File: config.mk
export PLATFORM = asap7
export DESIGN_NAME = bcd_display_scan_flat
export DESIGN_NICKNAME = d
export VERILOG_FILES = /design/src/rtl/bcd_display_scan_pkg.sv /design/src/rtl/bcd_display_scan_if.sv /design/src/rtl/bcd_display_scan_bcd_to_7seg.sv /design/src/rtl/bcd_display_scan.sv /design/src/flat_wrapper.sv
export SDC_FILE = /design/constraint.sdc
export NUM_CORES = 1
export LEC_CHECK = 0
export BUFFER_PORTS_ARGS = -buffer_cell BUFx2_ASAP7_75t_R
export CAP_MARGIN = 20
export CORE_ASPECT_RATIO = 1.75
export CORE_MARGIN = 1.2
export CORE_UTILIZATION = 62
export CORNER = TC
export DETAILED_ROUTE_END_ITERATION = 12
export PLACE_DENSITY_LB_ADDON = 0.05
export SYNTH_ARGS = -nofsm -noshare
export SYNTH_HDL_FRONTEND = slang
export SYNTH_SLANG_ARGS = --single-unit
File: constraint.sdc
# times in ps, capacitances in fF
create_clock -name clk -period 685 [get_ports clk]
set_clock_uncertainty 15 [all_clocks]
set_input_delay 34.25 -clock clk [delete_from_list [all_inputs] [get_ports clk]]
set_output_delay 34.25 -clock clk [all_outputs]
set_load 2 [all_outputs]
File: src/rtl/bcd_display_scan_pkg.sv
// ============================================================================
//  Module   : bcd_display_pkg
//  Brief    : Shared segment codes, digit-select width and digit indices for
//             the multiplexed BCD display scanner.
//  Revision : 1.0
// ============================================================================
`default_nettype none

package bcd_display_pkg;

  localparam int SEL_W = 2;

  localparam logic [SEL_W-1:0] DIG0 = 2'd0;
  localparam logic [SEL_W-1:0] DIG1 = 2'd1;
  localparam logic [SEL_W-1:0] DIG2 = 2'd2;
  localparam logic [SEL_W-1:0] DIG3 = 2'd3;

  // Active-high segment patterns, bit order {g,f,e,d,c,b,a}
  localparam logic [6:0] SEG_0    = 7'h3F;
  localparam logic [6:0] SEG_1    = 7'h06;
  localparam logic [6:0] SEG_2    = 7'h5B;
  localparam logic [6:0] SEG_3    = 7'h4F;
  localparam logic [6:0] SEG_4    = 7'h66;
  localparam logic [6:0] SEG_5    = 7'h6D;
  localparam logic [6:0] SEG_6    = 7'h7D;
  localparam logic [6:0] SEG_7    = 7'h07;
  localparam logic [6:0] SEG_8    = 7'h7F;
  localparam logic [6:0] SEG_9    = 7'h6F;
  localparam logic [6:0] SEG_DASH = 7'h40;
  localparam logic [6:0] SEG_OFF  = 7'h00;

endpackage

`default_nettype wire

File: src/rtl/bcd_display_scan_if.sv
// ============================================================================
//  Module   : bcd_display_if
//  Brief    : Digit/control inputs and display pin outputs of the scanner.
//  Revision : 1.0
// ============================================================================
`default_nettype none

interface bcd_display_if;

  logic [3:0] bcd3;
  logic [3:0] bcd2;
  logic [3:0] bcd1;
  logic [3:0] bcd0;
  logic       blank_lz;
  logic [3:0] dp_en;
  logic [6:0] seg;
  logic       dp;
  logic [3:0] an;

  modport master (
    output bcd3, bcd2, bcd1, bcd0, blank_lz, dp_en,
    input  seg, dp, an
  );

  modport slave (
    input  bcd3, bcd2, bcd1, bcd0, blank_lz, dp_en,
    output seg, dp, an
  );

endinterface

`default_nettype wire

File: src/rtl/bcd_display_scan_bcd_to_7seg.sv
// ============================================================================
//  Module   : bcd_to_7seg
//  Brief    : Combinational BCD to active-high 7-segment decoder; codes above
//             9 show a dash.
//  Revision : 1.0
// ============================================================================
`default_nettype none

module bcd_to_7seg
  import bcd_display_pkg::*;
(
  input  logic [3:0] bcd,
  output logic [6:0] seg
);

  always_comb begin
    seg = SEG_DASH;
    case (bcd)
      4'd0:    seg = SEG_0;
      4'd1:    seg = SEG_1;
      4'd2:    seg = SEG_2;
      4'd3:    seg = SEG_3;
      4'd4:    seg = SEG_4;
      4'd5:    seg = SEG_5;
      4'd6:    seg = SEG_6;
      4'd7:    seg = SEG_7;
      4'd8:    seg = SEG_8;
      4'd9:    seg = SEG_9;
      default: seg = SEG_DASH;
    endcase
  end

endmodule

`default_nettype wire

File: src/rtl/bcd_display_scan.sv
// ============================================================================
//  Module   : bcd_display_scan
//  Brief    : 4-digit multiplexed 7-segment scanner with frame snapshot,
//             leading-zero blanking, anti-ghost gaps and pin polarity control.
//  Revision : 1.0
// ============================================================================
`default_nettype none

module bcd_display_scan
  import bcd_display_pkg::*;
#(
  parameter int REFRESH_DIV  = 50000,
  parameter int BLANK_CYCLES = 16,
  parameter int SEG_ACT_LOW  = 1,
  parameter int AN_ACT_LOW   = 1
) (
  input  logic          clk,
  input  logic          reset,
  bcd_display_if.slave  bus
);

  localparam int               CNT_W    = (REFRESH_DIV > 2) ? $clog2(REFRESH_DIV) : 1;
  localparam logic [CNT_W-1:0] CNT_LAST = CNT_W'(REFRESH_DIV - 1);

  logic [CNT_W-1:0]  cnt;
  logic [SEL_W-1:0]  sel;
  logic [3:0][3:0]   snap_digit;
  logic              snap_lz;
  logic [3:0]        snap_dp;

  logic [6:0]        seg_q;
  logic              dp_q;
  logic [3:0]        an_q;

  logic              slot_end;
  logic              frame_end;
  logic              in_gap;
  logic [3:0]        lz_hide;
  logic [3:0]        cur_digit;
  logic [6:0]        cur_seg;
  logic [6:0]        seg_d;
  logic              dp_d;
  logic [3:0]        an_d;

  assign slot_end  = (cnt == CNT_LAST);
  assign frame_end = slot_end && (sel == DIG3);

  generate
    if (BLANK_CYCLES > 0) begin : g_gap
      assign in_gap = (cnt < CNT_W'(BLANK_CYCLES));
    end else begin : g_no_gap
      assign in_gap = 1'b0;
    end
  endgenerate

  // Blanking propagates downward; a lit decimal point stops it at that digit.
  assign lz_hide[3] = snap_lz && (snap_digit[3] == 4'd0) && !snap_dp[3];
  assign lz_hide[2] = lz_hide[3] && (snap_digit[2] == 4'd0) && !snap_dp[2];
  assign lz_hide[1] = lz_hide[2] && (snap_digit[1] == 4'd0) && !snap_dp[1];
  assign lz_hide[0] = 1'b0;

  assign cur_digit = snap_digit[sel];

  bcd_to_7seg u_dec (
    .bcd (cur_digit),
    .seg (cur_seg)
  );

  always_comb begin
    seg_d = SEG_OFF;
    dp_d  = 1'b0;
    an_d  = 4'b0000;
    if (!in_gap) begin
      an_d  = 4'b0001 << sel;
      dp_d  = snap_dp[sel];
      seg_d = lz_hide[sel] ? SEG_OFF : cur_seg;
    end
  end

  always_ff @(posedge clk) begin
    if (reset) begin
      cnt        <= '0;
      sel        <= DIG0;
      snap_digit <= '0;
      snap_lz    <= 1'b0;
      snap_dp    <= 4'b0000;
      seg_q      <= SEG_OFF;
      dp_q       <= 1'b0;
      an_q       <= 4'b0000;
    end else begin
      cnt   <= slot_end ? '0 : cnt + 1'b1;
      seg_q <= seg_d;
      dp_q  <= dp_d;
      an_q  <= an_d;
      if (slot_end) begin
        sel <= sel + 1'b1;
      end
      if (frame_end) begin
        snap_digit <= {bus.bcd3, bus.bcd2, bus.bcd1, bus.bcd0};
        snap_lz    <= bus.blank_lz;
        snap_dp    <= bus.dp_en;
      end
    end
  end

  assign bus.seg = (SEG_ACT_LOW != 0) ? ~seg_q : seg_q;
  assign bus.dp  = (SEG_ACT_LOW != 0) ? ~dp_q  : dp_q;
  assign bus.an  = (AN_ACT_LOW  != 0) ? ~an_q  : an_q;

endmodule

`default_nettype wire
File: src/flat_wrapper.sv
// flat-port wrapper written by rule: the top's interface ports become plain ports
module bcd_display_scan_flat import bcd_display_pkg::*;
#(
  parameter int REFRESH_DIV  = 50000,
  parameter int BLANK_CYCLES = 16,
  parameter int SEG_ACT_LOW  = 1,
  parameter int AN_ACT_LOW   = 1
)
  (clk, reset, bus_bcd3, bus_bcd2, bus_bcd1, bus_bcd0, bus_blank_lz, bus_dp_en, bus_seg, bus_dp, bus_an);
  bcd_display_if bus_i ();
  input  logic clk;
  input  logic reset;
  input wire logic [$bits(bus_i.bcd3)-1:0] bus_bcd3;
  input wire logic [$bits(bus_i.bcd2)-1:0] bus_bcd2;
  input wire logic [$bits(bus_i.bcd1)-1:0] bus_bcd1;
  input wire logic [$bits(bus_i.bcd0)-1:0] bus_bcd0;
  input wire logic [$bits(bus_i.blank_lz)-1:0] bus_blank_lz;
  input wire logic [$bits(bus_i.dp_en)-1:0] bus_dp_en;
  output wire logic [$bits(bus_i.seg)-1:0] bus_seg;
  output wire logic [$bits(bus_i.dp)-1:0] bus_dp;
  output wire logic [$bits(bus_i.an)-1:0] bus_an;
  assign bus_i.bcd3 = bus_bcd3;
  assign bus_i.bcd2 = bus_bcd2;
  assign bus_i.bcd1 = bus_bcd1;
  assign bus_i.bcd0 = bus_bcd0;
  assign bus_i.blank_lz = bus_blank_lz;
  assign bus_i.dp_en = bus_dp_en;
  assign bus_seg = bus_i.seg;
  assign bus_dp = bus_i.dp;
  assign bus_an = bus_i.an;
  bcd_display_scan #(.REFRESH_DIV(REFRESH_DIV), .BLANK_CYCLES(BLANK_CYCLES), .SEG_ACT_LOW(SEG_ACT_LOW), .AN_ACT_LOW(AN_ACT_LOW)) u_core (.clk(clk), .reset(reset), .bus(bus_i));
endmodule
File: asap7_excerpts/config.mk
# Some lines of asap7/config.mk
# The design's config.mk overrides what is set with ?=.
export DONT_USE_CELLS          = *x1p*_ASAP7* *xp*_ASAP7*
export DONT_USE_CELLS          += SDF* ICG*
export IO_PLACER_H             ?= M4
export IO_PLACER_V             ?= M5
export PLACE_DENSITY ?= 0.60
export MIN_ROUTING_LAYER       ?= M2
export MIN_CLK_ROUTING_LAYER   ?= M4
export MAX_ROUTING_LAYER       ?= M7
File: asap7_excerpts/tech.lef
# Some lines of asap7/lef/asap7_tech_1x_201209.lef
LAYER M1
  TYPE ROUTING ;
  DIRECTION VERTICAL ;
  PITCH 0.036 ;
  WIDTH 0.018 ;
END M1
LAYER M2
  TYPE ROUTING ;
  DIRECTION HORIZONTAL ;
  WIDTH 0.018 ;
  PITCH 0.045 0.036 ;
END M2
LAYER M3
  TYPE ROUTING ;
  DIRECTION VERTICAL ;
  PITCH 0.036 ;
  WIDTH 0.018 ;
END M3
LAYER M4
  TYPE ROUTING ;
  DIRECTION HORIZONTAL ;
  PITCH 0.048 ;
  WIDTH 0.024 ;
END M4
LAYER M5
  TYPE ROUTING ;
  DIRECTION VERTICAL ;
  PITCH 0.048 ;
  WIDTH 0.024 ;
END M5
LAYER M6
  TYPE ROUTING ;
  DIRECTION HORIZONTAL ;
  PITCH 0.064 ;
  WIDTH 0.032 ;
END M6
LAYER M7
  TYPE ROUTING ;
  DIRECTION VERTICAL ;
  PITCH 0.064 ;
  WIDTH 0.032 ;
  TYPE ROUTING ;
  DIRECTION VERTICAL ;
END M7
# Some lines of asap7/lef/asap7sc7p5t_28_R_1x_220121a.lef
SITE asap7sc7p5t
  CLASS CORE ;
  SIZE 0.054 BY 0.270 ;
END asap7sc7p5t
File: asap7_excerpts/setRC.tcl
# Some lines of asap7/setRC.tcl
# Resistance in kohm and capacitance in fF, per um of wire. Final timing uses extracted values instead.
set_layer_rc -layer M2 -resistance 4.62311E-02 -capacitance 1.84542E-01
set_layer_rc -layer M3 -resistance 3.63251E-02 -capacitance 1.53955E-01
set_layer_rc -layer M4 -resistance 2.03083E-02 -capacitance 1.89434E-01
set_layer_rc -layer M5 -resistance 1.93005E-02 -capacitance 1.71593E-01
set_layer_rc -layer M6 -resistance 1.18619E-02 -capacitance 1.76146E-01
set_layer_rc -layer M7 -resistance 1.25311E-02 -capacitance 1.47030E-01
set_wire_rc -signal -resistance 3.23151E-02 -capacitance 1.73323E-01
set_wire_rc -clock -resistance 5.13971E-02 -capacitance 1.44549E-01
File: asap7_excerpts/cells.lib
/* Excerpt of the cell library that the flow read, with its values unchanged. Cells: for some kinds
   of gate, the type with the most instances after synthesis of run 1. Some cells of the worst setup
   path after layout of run 1 are included. Delay tables are given for some arcs of that path. The
   other tables are samples, cut to their first index points. Units and nominal conditions, the same
   in each file, are given once. Other cells, attributes and tables are omitted. */
/* asap7/lib/NLDM/asap7sc7p5t_OA_RVT_TT_nldm_211120.lib.gz */
library (asap7sc7p5t_OA_RVT_TT_nldm_211120) {
  delay_model : table_lookup;
  capacitive_load_unit (1,ff);
  leakage_power_unit : "1pW";
  time_unit : "1ps";
  voltage_unit : "1V";
  nom_temperature : 25;
  nom_voltage : 0.7;
  operating_conditions (PVT_0P7V_25C) {
    process : 1;
    temperature : 25;
    voltage : 0.7;
  }
  cell (OA211x2_ASAP7_75t_R) {
    area : 0.11664;
    leakage_power () {
      value : 158.446;
    }
    pin (Y) {
      direction : output;
      function : "(A1 * B * C) + (A2 * B * C)";
    }
    pin (A1) {
      direction : input;
      capacitance : 0.488092;
    }
    pin (A2) {
      direction : input;
      capacitance : 0.516908;
    }
    pin (B) {
      direction : input;
      capacitance : 0.393812;
    }
    pin (C) {
      direction : input;
      capacitance : 0.404454;
    }
  }
}
/* asap7/lib/NLDM/asap7sc7p5t_SEQ_RVT_TT_nldm_220123.lib */
library (asap7sc7p5t_SEQ_RVT_TT_nldm_220123) {
  power_lut_template (passive_power_template_7x1) {
    variable_1 : input_transition_time;
  }
  cell (DFFHQNx1_ASAP7_75t_R) {
    area : 0.2916;
    leakage_power () {
      value : 229.737;
    }
    pin (QN) {
      direction : output;
      function : "IQN";
    }
    pin (CLK) {
      direction : input;
      capacitance : 0.474736;
      internal_power () {
        when : "(!D * !QN)";
        fall_power (passive_power_template_7x1) {
          index_1 ("5, 10");
          values ( \
            "0.573837, 0.570405" \
          );
        }
      }
    }
    pin (D) {
      direction : input;
      capacitance : 0.558822;
    }
    ff (IQN,IQNN) {
      clocked_on : "CLK";
      next_state : "!D";
    }
  }
}
/* asap7/lib/NLDM/asap7sc7p5t_SIMPLE_RVT_TT_nldm_211120.lib.gz */
library (asap7sc7p5t_SIMPLE_RVT_TT_nldm_211120) {
  lu_table_template (delay_template_7x7_x1) {
    variable_1 : input_net_transition;
    variable_2 : total_output_net_capacitance;
  }
  power_lut_template (power_template_7x7_x1) {
    variable_1 : input_transition_time;
    variable_2 : total_output_net_capacitance;
  }
  cell (AND3x1_ASAP7_75t_R) {
    area : 0.08748;
    leakage_power () {
      value : 100.76;
    }
    pin (Y) {
      direction : output;
      function : "(A * B * C)";
    }
    pin (A) {
      direction : input;
      capacitance : 0.589755;
    }
    pin (B) {
      direction : input;
      capacitance : 0.553015;
    }
    pin (C) {
      direction : input;
      capacitance : 0.55229;
    }
  }
  cell (NAND2x1_ASAP7_75t_R) {
    area : 0.08748;
    leakage_power () {
      value : 91.2355;
    }
    pin (Y) {
      direction : output;
      function : "(!A) + (!B)";
      timing () {
        related_pin : "B";
        timing_sense : negative_unate;
        timing_type : combinational;
        cell_rise (delay_template_7x7_x1) {
          index_1 ("5, 10, 20, 40, 80, 160, 320");
          index_2 ("0.72, 1.44, 2.88, 5.76, 11.52, 23.04, 46.08");
          values ( \
            "8.419, 11.4826, 17.3441, 28.825, 51.5979, 97.0323, 187.847", \
            "10.162, 13.1686, 19.0423, 30.5922, 53.3917, 98.8044, 189.635", \
            "13.3084, 16.7799, 22.6515, 34.1504, 57.0868, 102.469, 193.251", \
            "17.7759, 22.5123, 29.8862, 41.8162, 64.6018, 110.272, 200.694", \
            "24.1527, 30.6965, 40.686, 55.8825, 79.3889, 124.63, 215.237", \
            "33.4962, 42.2914, 56.0224, 77.1194, 108.249, 155.287, 246.146", \
            "47.5216, 58.9688, 78.0247, 106.629, 149.89, 212.137, 307.112" \
          );
        }
      }
      internal_power () {
        related_pin : "B";
        rise_power (power_template_7x7_x1) {
          index_1 ("5, 10, 20");
          index_2 ("0.72, 1.44, 2.88");
          values ( \
            "0.193895, 0.201608, 0.207855", \
            "0.186267, 0.19231, 0.1993", \
            "0.178721, 0.183319, 0.190284" \
          );
        }
      }
    }
    pin (A) {
      direction : input;
      capacitance : 0.990183;
    }
    pin (B) {
      direction : input;
      capacitance : 0.990331;
    }
  }
  cell (OR4x1_ASAP7_75t_R) {
    area : 0.10206;
    pin (Y) {
      direction : output;
      function : "(A) + (B) + (C) + (D)";
      timing () {
        related_pin : "D";
        timing_sense : positive_unate;
        timing_type : combinational;
        cell_fall (delay_template_7x7_x1) {
          index_1 ("5, 10, 20, 40, 80, 160, 320");
          index_2 ("0.72, 1.44, 2.88, 5.76, 11.52, 23.04, 46.08");
          values ( \
            "36.674, 40.7448, 47.3437, 58.3922, 78.1093, 115.792, 190.54", \
            "37.6846, 41.7428, 48.3407, 59.393, 79.099, 116.809, 191.546", \
            "39.549, 43.6281, 50.2253, 61.2706, 80.98, 118.685, 193.412", \
            "42.9612, 47.0284, 53.5922, 64.6341, 84.3385, 122.039, 196.768", \
            "47.8582, 52.0525, 58.8766, 70.0989, 89.9795, 127.712, 202.461", \
            "54.7942, 59.236, 66.3184, 77.8726, 98.0583, 136.125, 210.858", \
            "65.7483, 70.5089, 78.165, 90.1969, 110.737, 148.931, 224.166" \
          );
        }
      }
    }
    pin (A) {
      direction : input;
      capacitance : 0.596175;
    }
    pin (B) {
      direction : input;
      capacitance : 0.551855;
    }
    pin (C) {
      direction : input;
      capacitance : 0.547777;
    }
    pin (D) {
      direction : input;
      capacitance : 0.567232;
    }
  }
}
# == Yosys cells after proc, flatten, opt, wreduce, memory -nomap -nowiden ==
# Memories as Yosys holds them, arrays and structs flattened. A register that Yosys moved wholly into a read port is not among the register bits.
# Index checks and enable logic that the tools add are counted.
# W data, S select, Z words.
# op_classes
order_cmp,2
bitwise_logic,3
muxes,6
eq_ne,2
shifts,1
reduce_logical,16
addsub,2
# op_table
operator,n
$add A16 B1 Y16 const B,1
$eq A16 B16 Y1 const B,1
$lt A16 B5 Y1 const B,1
$logic_not A4 Y1,3
$bmux W4 S2,1
$logic_and A1 B1 Y1,7
$not A7 Y7,1
$bmux W1 S2,2
$mux W4,1
$not A4 Y4,1
$reduce_or A2 Y1,2
$shl A1 B2 Y4 const A,1
$logic_not A1 Y1,3
$lt A2 B3 Y1 const B,1
$reduce_or A3 Y1,1
$add A2 B1 Y2 const B,1
$eq A2 B2 Y1 const B,1
$mux W1,2
$not A1 Y1,1
# totals
rom_bits,112
output_inout_bits,12
in_bits,23
ff_bits,44
word_cells,43
n_memories,1
# mem_list
memory,depth,width,rd,rd_ports_with_merged_regs,write_ports,line_no,source
(name not given),16,7,1,1,0,bcd_display_scan_bcd_to_7seg.sv:18,case (bcd)

# == Longest topological paths before layout ==
# Gate-level depths: netlist of run 1.
# logic_depth
depth_word,10
ltp_mapped,7
ltp_nobuf,5

# == Modules after synthesis ==
# From an unflattened synthesis of run 1, not the netlist that was laid out.
# unflattened
hier_cells,258
hier_area_um2,36.333
# by_module_without_submodules
mod,area_each_um2,cells_per_inst,n_inst,seq_area_each_um2
bcd_display_scan,33.986,234,1,14.872
bcd_to_7seg,2.347,24,1,0.000

# == Least setup slack after synthesis of run 1 ==
# OpenSTA, ideal clock, no wires.
# synth_timing
path_type,reg-to-reg
start,register u_core.cnt[0]
end,register u_core.cnt[15]
setup_slack_ps,354.9
setup_ps,15.0
stages_incl_launch_ff,6
n_path_buf,0
period_less_slack_ps,330.1
t_required_ps,655.0
arrival_ps,300.1
cell_sequence,DFFHQNx1 -> OR5x1 -> OR5x1 -> OR5x1 -> XOR2x2 -> AND2x4
# synth_via
elab_chain_cells,2
word_cells_on_any_way,3
cone_classes,add/sub: 1; eq/ne: 1; reduce/logical: 1
# synth_rtl
item,line_no,source
start: declaration,bcd_display_scan.sv:25,logic [CNT_W-1:0] cnt;
start signal: assignment,bcd_display_scan.sv:91,cnt <= slot_end ? '0 : cnt + 1'b1;
branches (longest 2 deep; another with $add A16 B1 Y16),--,
# Several ways; the timed one is not identified.
# A chain may end at the register's enable or synchronous reset.

# == Worst setup path after layout of run 1 ==
# layout_timing
start,register u_core.cnt[0]
end,register u_core.snap_digit[15] in the netlist's numbering
# layout_via
elab_chain_cells,2
# layout_rtl
item,line_no,source
$eq A16 B16 Y1,bcd_display_scan.sv:45,assign slot_end = (cnt == CNT_LAST);
$logic_and A1 B1 Y1,bcd_display_scan.sv:46,assign frame_end = slot_end && (sel == DIG3);
end signal: assignment,bcd_display_scan.sv:99,"snap_digit <= {bus.bcd3, bus.bcd2, bus.bcd1, bus.bcd0};"
end: declaration,bcd_display_scan.sv:27,logic [3:0][3:0] snap_digit;
# Every way passes these cells.

# == The excerpt's cells in the synthesized netlist of run 1 ==
# synth_cell_usage
cell_type,n,total_area_um2
DFFHQNx1,51,14.872
NAND2x1,42,3.674
OA211x2,30,3.499
AND3x1,20,1.750
OR4x1,6,0.612
other types (21),87,8.602
all cells,236,33.009

# == Slew, load and delay along the final worst setup path of run 1 ==
# Loads are pin plus wire capacitance. Wire resistance can move a delay away from a plain table lookup.
# layout_path_start
path_type,reg-to-reg
launch_clk_at_ps,58.1
# layout_path_arcs
cell_type,arc,edges,wire_delay_in_ps,in_slew_ps,load_cap_fF,cell_delay_ps
DFFHQNx1,CLK->QN,rise->fall,0.0,47.2,4.78,78.9
OR4x1,A->Y,fall->fall,0.2,49.8,2.37,51.1
OR3x1,C->Y,fall->fall,0.1,26.5,1.73,37.1
OR4x1,D->Y,fall->fall,0.1,19.6,15.10,91.9
BUFx3,A->Y,fall->fall,0.4,116.5,22.06,66.1
NAND2x1,B->Y,fall->rise,3.6,61.0,0.68,20.8
OA211x2,B->Y,rise->rise,0.1,21.8,0.61,28.6
# layout_path_end
arrival_ps,437.1
t_required_ps,714.7
setup_slack_ps,277.6

==> results.txt, run 1 <==
Share of cells above drive strength 1 = 43.1%
Pin count of the biggest net entering global routing = 27
Achievable Freq = 2.45 GHz
Final antenna-violating net count = 0
Area after DPL = 36.7 sq um
Die Span Y = 12.1 um
Worst Path Max Fanout = 26
CP endpoint = u_core.snap_digit[15]
Worst reg-to-reg path cell count = 6
Worst R2R Start = u_core.cnt[0]
Bufs on Longest Clock Path = 2
Fin area = 39.7 sq um
Critical Path Start Type = flip-flop
Final cell count without fillers = 365
Wirelength, routed = 593 um
I/O Pins = 35
Setup_tns = 0 ps
Hold Crit Class = input port to flip-flop
Post-Synthesis Mean Instance Area = 0.140 sq um
Clock Sinks = 51
CTS resizes = 0
Total grt overflow = 0
Final #Nets = 318
Yosys Warn Count = 1
Synth unique cells = 26
Setup-failing EPs final = 0
Final Hold Vio Count = 0
Setup bufs post-CTS = 0
Ant diodes = 0
First-pass GRT wire length = 977 um
CTS tree = done
Critical Path Max Stage Delay = 92 ps
Pwr Total = 146 uW
Crit. End Element = flip-flop
Vias in the first global route = 2275
Synthesis-to-layout area growth = 20.3%
Post-synthesis cell count = 236
Largest vdd supply drop = 1990 uV
Critical-path top delay cell = OR4x1
Leakage = 38.0 nW
DIE AREA = 95.4 sq um
Most common cell in the netlist = DFFHQNx1
Cell taking the most area after synthesis = DFFHQNx1
Reg2Reg Setup Slack = 278 ps
Gr usage total = 7.89%
Share of the synthesized area in the top cell type = 45.1%
Slew headroom = 47.4%
Post-synth top flop = DFFHQNx1
Asr flop ratio synth = 0%
Critical Path AT = 437 ps
Clock root cell = BUFx2
Core area = 51.5 sq um
Placement Rows = 35
PD cells = 3670 nW/um^2
Clock-pin slew on the worst setup and hold paths = 47 ps
Final min period = 407 ps
Average routed wire per standard cell = 1.62 um
Initial Utilization = 64.0%
Fill count = 279
Synth top area cells = DFFHQNx1 (45%), NAND2x1 (11%), OA211x2 (11%), AND3x1 (5.3%), OA21x2 (2.5%)
Area of the multi-input gates = 16.7 sq um
Max cap viols = 0
Most used cell, CP = OR4x1
# DRC = 0
RSZ-0062 raised after global routing = false
Commonest cells in the synthesized netlist = DFFHQNx1 (51), NAND2x1 (42), OA211x2 (30)
Setup CP Type = flip-flop to flip-flop
Syn nets = 259
Clock Latency Late Sink = 58 ps
I/O Buffers = 34
Number of DRC markers in iteration 0 = 55
H-Tree Depth = 2
Register area = 14.9 sq um
Cell area after synthesis = 33.0 sq um
Required time worst endpoint = 715 ps
Placed cells = 329
Synthesized flop and latch total = 51
Routed vias/inst = 6.36
Outcome = finished clean
Slew of the pin with the lowest slew margin = 168 ps
Routability Congestion = 0.501
Routed via count = 2322
DR pass1 iterations = 3
Worst setup path start = u_core.cnt[0]
TritonCTS buffer count = 5
Dpl hpwl = 435 um
CP cell instances = OR4x1 > OR3x1 > OR4x1 > BUFx3 > NAND2x1 > OA211x2
Max Slew Vio Count = 0
Tcrit/Tclk final = 59.5%
Seq/Total Area, Yosys = 45.1%
Worst r2r dst = u_core.snap_digit[15]
Hold Buf Count CTS = 22
Die X = 7.92 um
==> where the power goes <==
group	leakage [nW]	total, mW	internal [mW]	switching, mW
combinational	25.7	0.00713	0.00456	0.00253
sequential	11.2	0.0884	0.0877	0.000686
clock	1.13	0.0502	0.0226	0.0276
total	38.0	0.146	0.115	0.0308
==> cell type report <==
type,instances,area share [%]
multi-input cells,161,42.1
flip-flops and latches,51,37.5
repair buffers,64,11.8
well taps,70,5.14
clock buffers,6,2.02
inverters,12,1.32
clock inverters,1,0.184
==> metal layers <==
layer / routed length (um) / up-vias / part of all wire (%) / track usage (%)
M7: 0 / - / 0 / 0
M6: 0 / 0 / 0 / 0
M5: 26 / 0 / 4.4 / 2.95
M4: 34 / 25 / 5.7 / 2.38
M3: 345 / 83 / 58 / 18.4
M2: 186 / 1257 / 31 / 13.9
M1: - / 957 / - / -
==> logic make-up after synthesis <==
group,count (synthesis),synth area share (%)
AND/OR/NAND/NOR,102,28.4
AO/OA/AOI/OAI,54,19.8
flip-flops,51,45.1
buffers and inverters,24,4.33
XOR/XNOR,5,2.43
==> how the worst min path moves through the flow <==
stage	from	end	cells after the start
floorplan	reset	u_core.dp_q	2
global placement	u_core.cnt[3]	u_core.cnt[3]	2
detailed placement	bus_bcd1[2]	u_core.snap_digit[6]	2
CTS	bus_bcd0[0]	u_core.snap_digit[0]	3
global route	bus_bcd0[2]	u_core.snap_digit[2]	3
finish	bus_bcd1[0]	u_core.snap_digit[4]	3
==> registers in the layout (all words and copies together), names as in the netlist <==
register and flops:
u_core.cnt 16, u_core.snap_lz 1, u_core.sel 2, u_core.snap_digit 16, u_core.snap_dp 4, u_core.an_q 4
u_core.seg_q 7, u_core.dp_q 1
==> critical path: cells and delay by family, from the launching register on <==
kind | cells | cell delay, ps
AND/OR/NAND/NOR | 4 | 201
flip-flops | 1 | 79
buffers and inverters | 1 | 66
AO/OA/AOI/OAI | 1 | 29
==> through the flow <==
stage | utilization, % | hold WS [ps] | worst slack (ps)
after floorplan | - | 35.5 | 355
after global placement | 71.2 | 53.6 | 291
after detailed placement | 71.2 | 55.2 | 286
after CTS | 76.0 | 1.56 | 279
after global routing | 77.0 | 0.403 | 263
final | 77.0 | 3.31 | 278
==> placed cells by master, fill, tap and decap left out, drive strengths merged, types with 4 or more instances in the layout <==
cell type,count
NOR2,5
OA211,30
AND4,4
DFFHQN,51
AO21,5
AOI211,4
AND3,20
AND2,8
NAND2,42
OA21,8
INV,13
OR3,7
BUF,70
OR4,6
Note: power is estimated with default switching activity, not from simulation.
==> run 2: changes to the inputs <==
--- a/config.mk
+++ b/config.mk
@@ -5,11 +5,12 @@
 export SDC_FILE = /design/constraint.sdc
 export NUM_CORES = 1
 export LEC_CHECK = 0
+export ABC_AREA = 1
 export BUFFER_PORTS_ARGS = -buffer_cell BUFx2_ASAP7_75t_R
 export CAP_MARGIN = 20
 export CORE_ASPECT_RATIO = 1.75
 export CORE_MARGIN = 1.2
-export CORE_UTILIZATION = 62
+export CORE_UTILIZATION = 53
 export CORNER = TC
 export DETAILED_ROUTE_END_ITERATION = 12
 export PLACE_DENSITY_LB_ADDON = 0.05
==> constraint.sdc (replaced) <==
# times in ps, capacitances in fF
create_clock -name clk -period 346 [get_ports clk]
set_clock_uncertainty 15 [all_clocks]
set_input_delay 17.3 -clock clk [delete_from_list [all_inputs] [get_ports clk]]
set_output_delay 17.3 -clock clk [all_outputs]
set_load 2 [all_outputs]
==> results.txt, run 2 <==
Setup slack after layout = 45.0 ps (-233 ps)
Critical Path Start Type = flip-flop
Placed cells = 439 (+33%)
Slew headroom = 66.1% (+19 points)
Most common cell in the netlist = DFFHQNx1
Max cap viols = 0 (unchanged)
Worst reg-to-reg path cell count = 9 (+3)
Number of DRC markers in iteration 0 = 17 (-69%)
Commonest non-fill, non-tap cell in the layout = BUFx2
Share of the synthesized area in the top cell type = 34.8% (-10 points)
Outcome = finished clean
Synth unique cells = 30 (+15%)
Bufs on Longest Clock Path = 2 (unchanged)
Tcrit/Tclk final = 87.0% (+28 points)
Worst Path Max Fanout = 14 (-46%)
Synthesized flop and latch total = 51 (unchanged)
Adder-Cell Fraction of Synth Area = 0% (unchanged)
Worst hold slack = 1.13 ps (-2.18 ps)
Critical Path AT = 329 ps (-108 ps)
TritonCTS buffer count = 5 (unchanged)
Total grt overflow = 0 (unchanged)
Largest vdd supply drop = 2340 uV (+18%)
Post-synthesis cell count = 325 (+38%)
Final #Nets = 429 (+35%)
Average routed wire per standard cell = 1.46 um (-10%)
Cell area after synthesis = 42.8 sq um (+30%)
Switching Fraction = 22.2% (+1.1 points)
Syn nets = 348 (+34%)
Internal power = 225 uW (+96%)
Gr usage total = 7.19% (-0.70 points)
Hold Path Origin = bus_bcd1[3]
Core area = 78.4 sq um (+52%)
Fin area = 51.0 sq um (+28%)
DIE AREA = 131 sq um (+38%)
Routed vias/inst = 5.52 (-13%)
Die Span Y = 14.3 um (+19%)
Main combinational cell family by area after synthesis = simple AND/OR/NAND/NOR gates
Placement Rows = 43 (+23%)
H-Tree Depth = 2 (unchanged)
RSZ-0062 raised after global routing = false
Clock power share = 32.6% (-1.8 points)
Comb pwr share = 6.9% (+2.0 points)
Area after DPL = 46.8 sq um (+28%)
Post-synth top flop = DFFHQNx1
Dpl hpwl = 567 um (+30%)
Commonest cells in the synthesized netlist = DFFHQNx1 (51), INVx1 (41), NOR2x1 (41)
CTS resizes = 0 (unchanged)
Routability Congestion = 0.512 (+2.3%)
Share of cells above drive strength 1 = 33.2% (-9.9 points)
Setup_tns = 0 ps (unchanged)
PD cells = 5670 nW/um^2 (+55%)
Post-Place Worst Slack = 50.1 ps (-236 ps)
Synthesis-to-layout area growth = 19.2%
Simple-Gate Fraction of Synth Area = 33.2% (+4.8 points)
Reg2Reg Setup Slack = 45 ps (-233 ps)
I/O Buffers = 34 (unchanged)
Post-Synthesis Mean Instance Area = 0.132 sq um (-5.9%)
DR pass1 iterations = 2 (-1)
Util after Layout = 65.1% (-12 points)
Hold Crit Class = input port to flip-flop
Setup-failing EPs final = 0 (unchanged)
Worst R2R Start = u_core.cnt[8]
Final min period = 301 ps (-106 ps)
Hold Path Cell Cnt = 5 (+2)
Sequential power share = 60.4% (-0.3 points)
Xor and xnor area share after synthesis = 1.50% (-0.93 points)
Worst r2r dst = u_core.snap_dp[3]
Max Slew Vio Count = 0 (unchanged)
Most frequent cells in the layout = BUFx2 (81), DFFHQNx1 (51), INVx1 (41), NOR2x1 (41), OAI21x1 (37)
Yosys Warn Count = 1 (unchanged)
Clock Sinks = 51 (unchanged)
Final antenna-violating net count = 0 (unchanged)
P_sw = 64.3 uW (+110%)
Post-synthesis compound-gate area fraction = 21.2% (+1.4 points)
Vias in the first global route = 2808 (+23%)
Cell taking the most area after synthesis = DFFHQNx1
Synth top area cells = DFFHQNx1 (35%), OAI21x1 (10%), NAND3x1 (9.0%), AOI21x1 (8.7%), NOR2x1 (8.4%)
Clock-pin slew on the worst setup and hold paths = 28 ps (-19 ps)
Required time worst endpoint = 374 ps (-340 ps)
WHS Endpoint = u_core.snap_digit[7]
Clock Latency Late Sink = 59 ps (about the same)
Final Hold Vio Count = 0 (unchanged)
Routed via count = 2719 (+17%)
Pin count of the biggest net entering global routing = 25 (-7.4%)
First-pass GRT wire length = 1220 um (+24%)
Pwr Total = 289 uW (+99%)
Crit. End Element = flip-flop
# DRC = 0 (unchanged)
Setup CP Type = flip-flop to flip-flop
Fill count = 454 (+63%)
Final cell count without fillers = 493 (+35%)
Achievable Freq = 3.32 GHz (+35%)
Wirelength, routed = 719 um (+21%)
CTS tree = done
Clock root cell = BUFx4
Regs by FF count = u_core.cnt: 16 flops, u_core.snap_digit: 16 flops, u_core.seg_q: 7 flops
Slew of the pin with the lowest slew margin = 108 ps (-59.8 ps)
Die X = 9.19 um (+16%)
Leakage = 45.7 nW (+20%)
Initial Utilization = 54.6% (-9.4 points)
Seq/Total Area, Yosys = 34.8% (-10 points)
Asr flop ratio synth = 0% (unchanged)
Ant diodes = 0 (unchanged)
I/O Pins = 35 (unchanged)
run 2: changes by cell type in the layout (fill, tap and decap cells not counted), moves of 6 or more:
cell     change
AND3x1       -9
INVx1       +29
OR3x1        -6
NAND3x1     +23
AOI21x1     +29
BUFx3        +8
OA211x2     -29
NAND2x1     -15
NAND2x2      +6
OAI21x1     +36
BUFx2       +13
NOR2x1      +36
run 2: kinds of logic (layout without fill, tap and decap cells):
family,Yosys count,count (layout)
AO/OA/AOI/OAI,79,79
XOR/XNOR,4,4
buffers and inverters,61,143
flip-flops,51,51
AND/OR/NAND/NOR,130,130
run 2: worst max path at each step:
| stage | slack (ps) | startpoint | end | cells after the start |
|---|---|---|---|---|
| global placement | 51 | u_core.cnt[8] | u_core.snap_digit[10] | 9 |
| CTS | 45 | u_core.cnt[8] | u_core.snap_dp[3] | 9 |
| global route | 33 | u_core.cnt[8] | u_core.snap_dp[3] | 9 |
| finish | 45 | u_core.cnt[8] | u_core.snap_dp[3] | 9 |
| detailed placement | 50 | u_core.cnt[8] | u_core.snap_digit[10] | 9 |
| floorplan | 78 | u_core.cnt[8] | u_core.cnt[0] | 8 |
run 2: final cells by class:
type / instances / area (sq um) / share of cell area, %
flip-flops and latches: 51 / 14.9 / 29.2
inverters: 45 / 2.11 / 4.15
multi-input cells: 213 / 23.9 / 46.9
well taps: 86 / 2.51 / 4.92
clock buffers: 8 / 0.816 / 1.60
repair buffers: 90 / 6.77 / 13.3
run 2: repair_timing:
action / 4_1_cts / 5_1_grt
setup buffers: 0 / 0
hold buffers: 44 / 2
endpoints found under the hold margin: 25 / 2
endpoints found under the setup margin: 0 / 0
run 2: critical path, cell delays in order (launching register included):
cell	delay [ps]
DFFHQNx1	76
INVx3	23
NAND2x2	18
NOR2x2	14
NAND2x2	19
NOR2x1	18
NAND2x2	35
BUFx6f	35
OAI21x1	14
AOI21x1	14
run 2: power groups by stage:
stage	Combinational [mW]	Clock (mW)	Sequential (mW)
3_5_place_dp	0.0114	0	0.183
6_report	0.0201	0.0945	0.175
4_1_cts	0.0195	0.0953	0.175
5_1_grt	0.0210	0.101	0.175
3_3_place_gp	0.0114	0	0.183
2_1_floorplan	0.00550	0	0.182
run 2: routing by layer:
| metal | vias up | global-route usage (%) | wire, um |
|---|---|---|---|
| M7 | - | 0 | 0 |
| M6 | 0 | 0 | 0 |
| M5 | 0 | 2.93 | 34 |
| M4 | 26 | 1.71 | 20 |
| M3 | 76 | 18.1 | 440 |
| M2 | 1421 | 11.5 | 223 |
| M1 | 1196 | - | - |
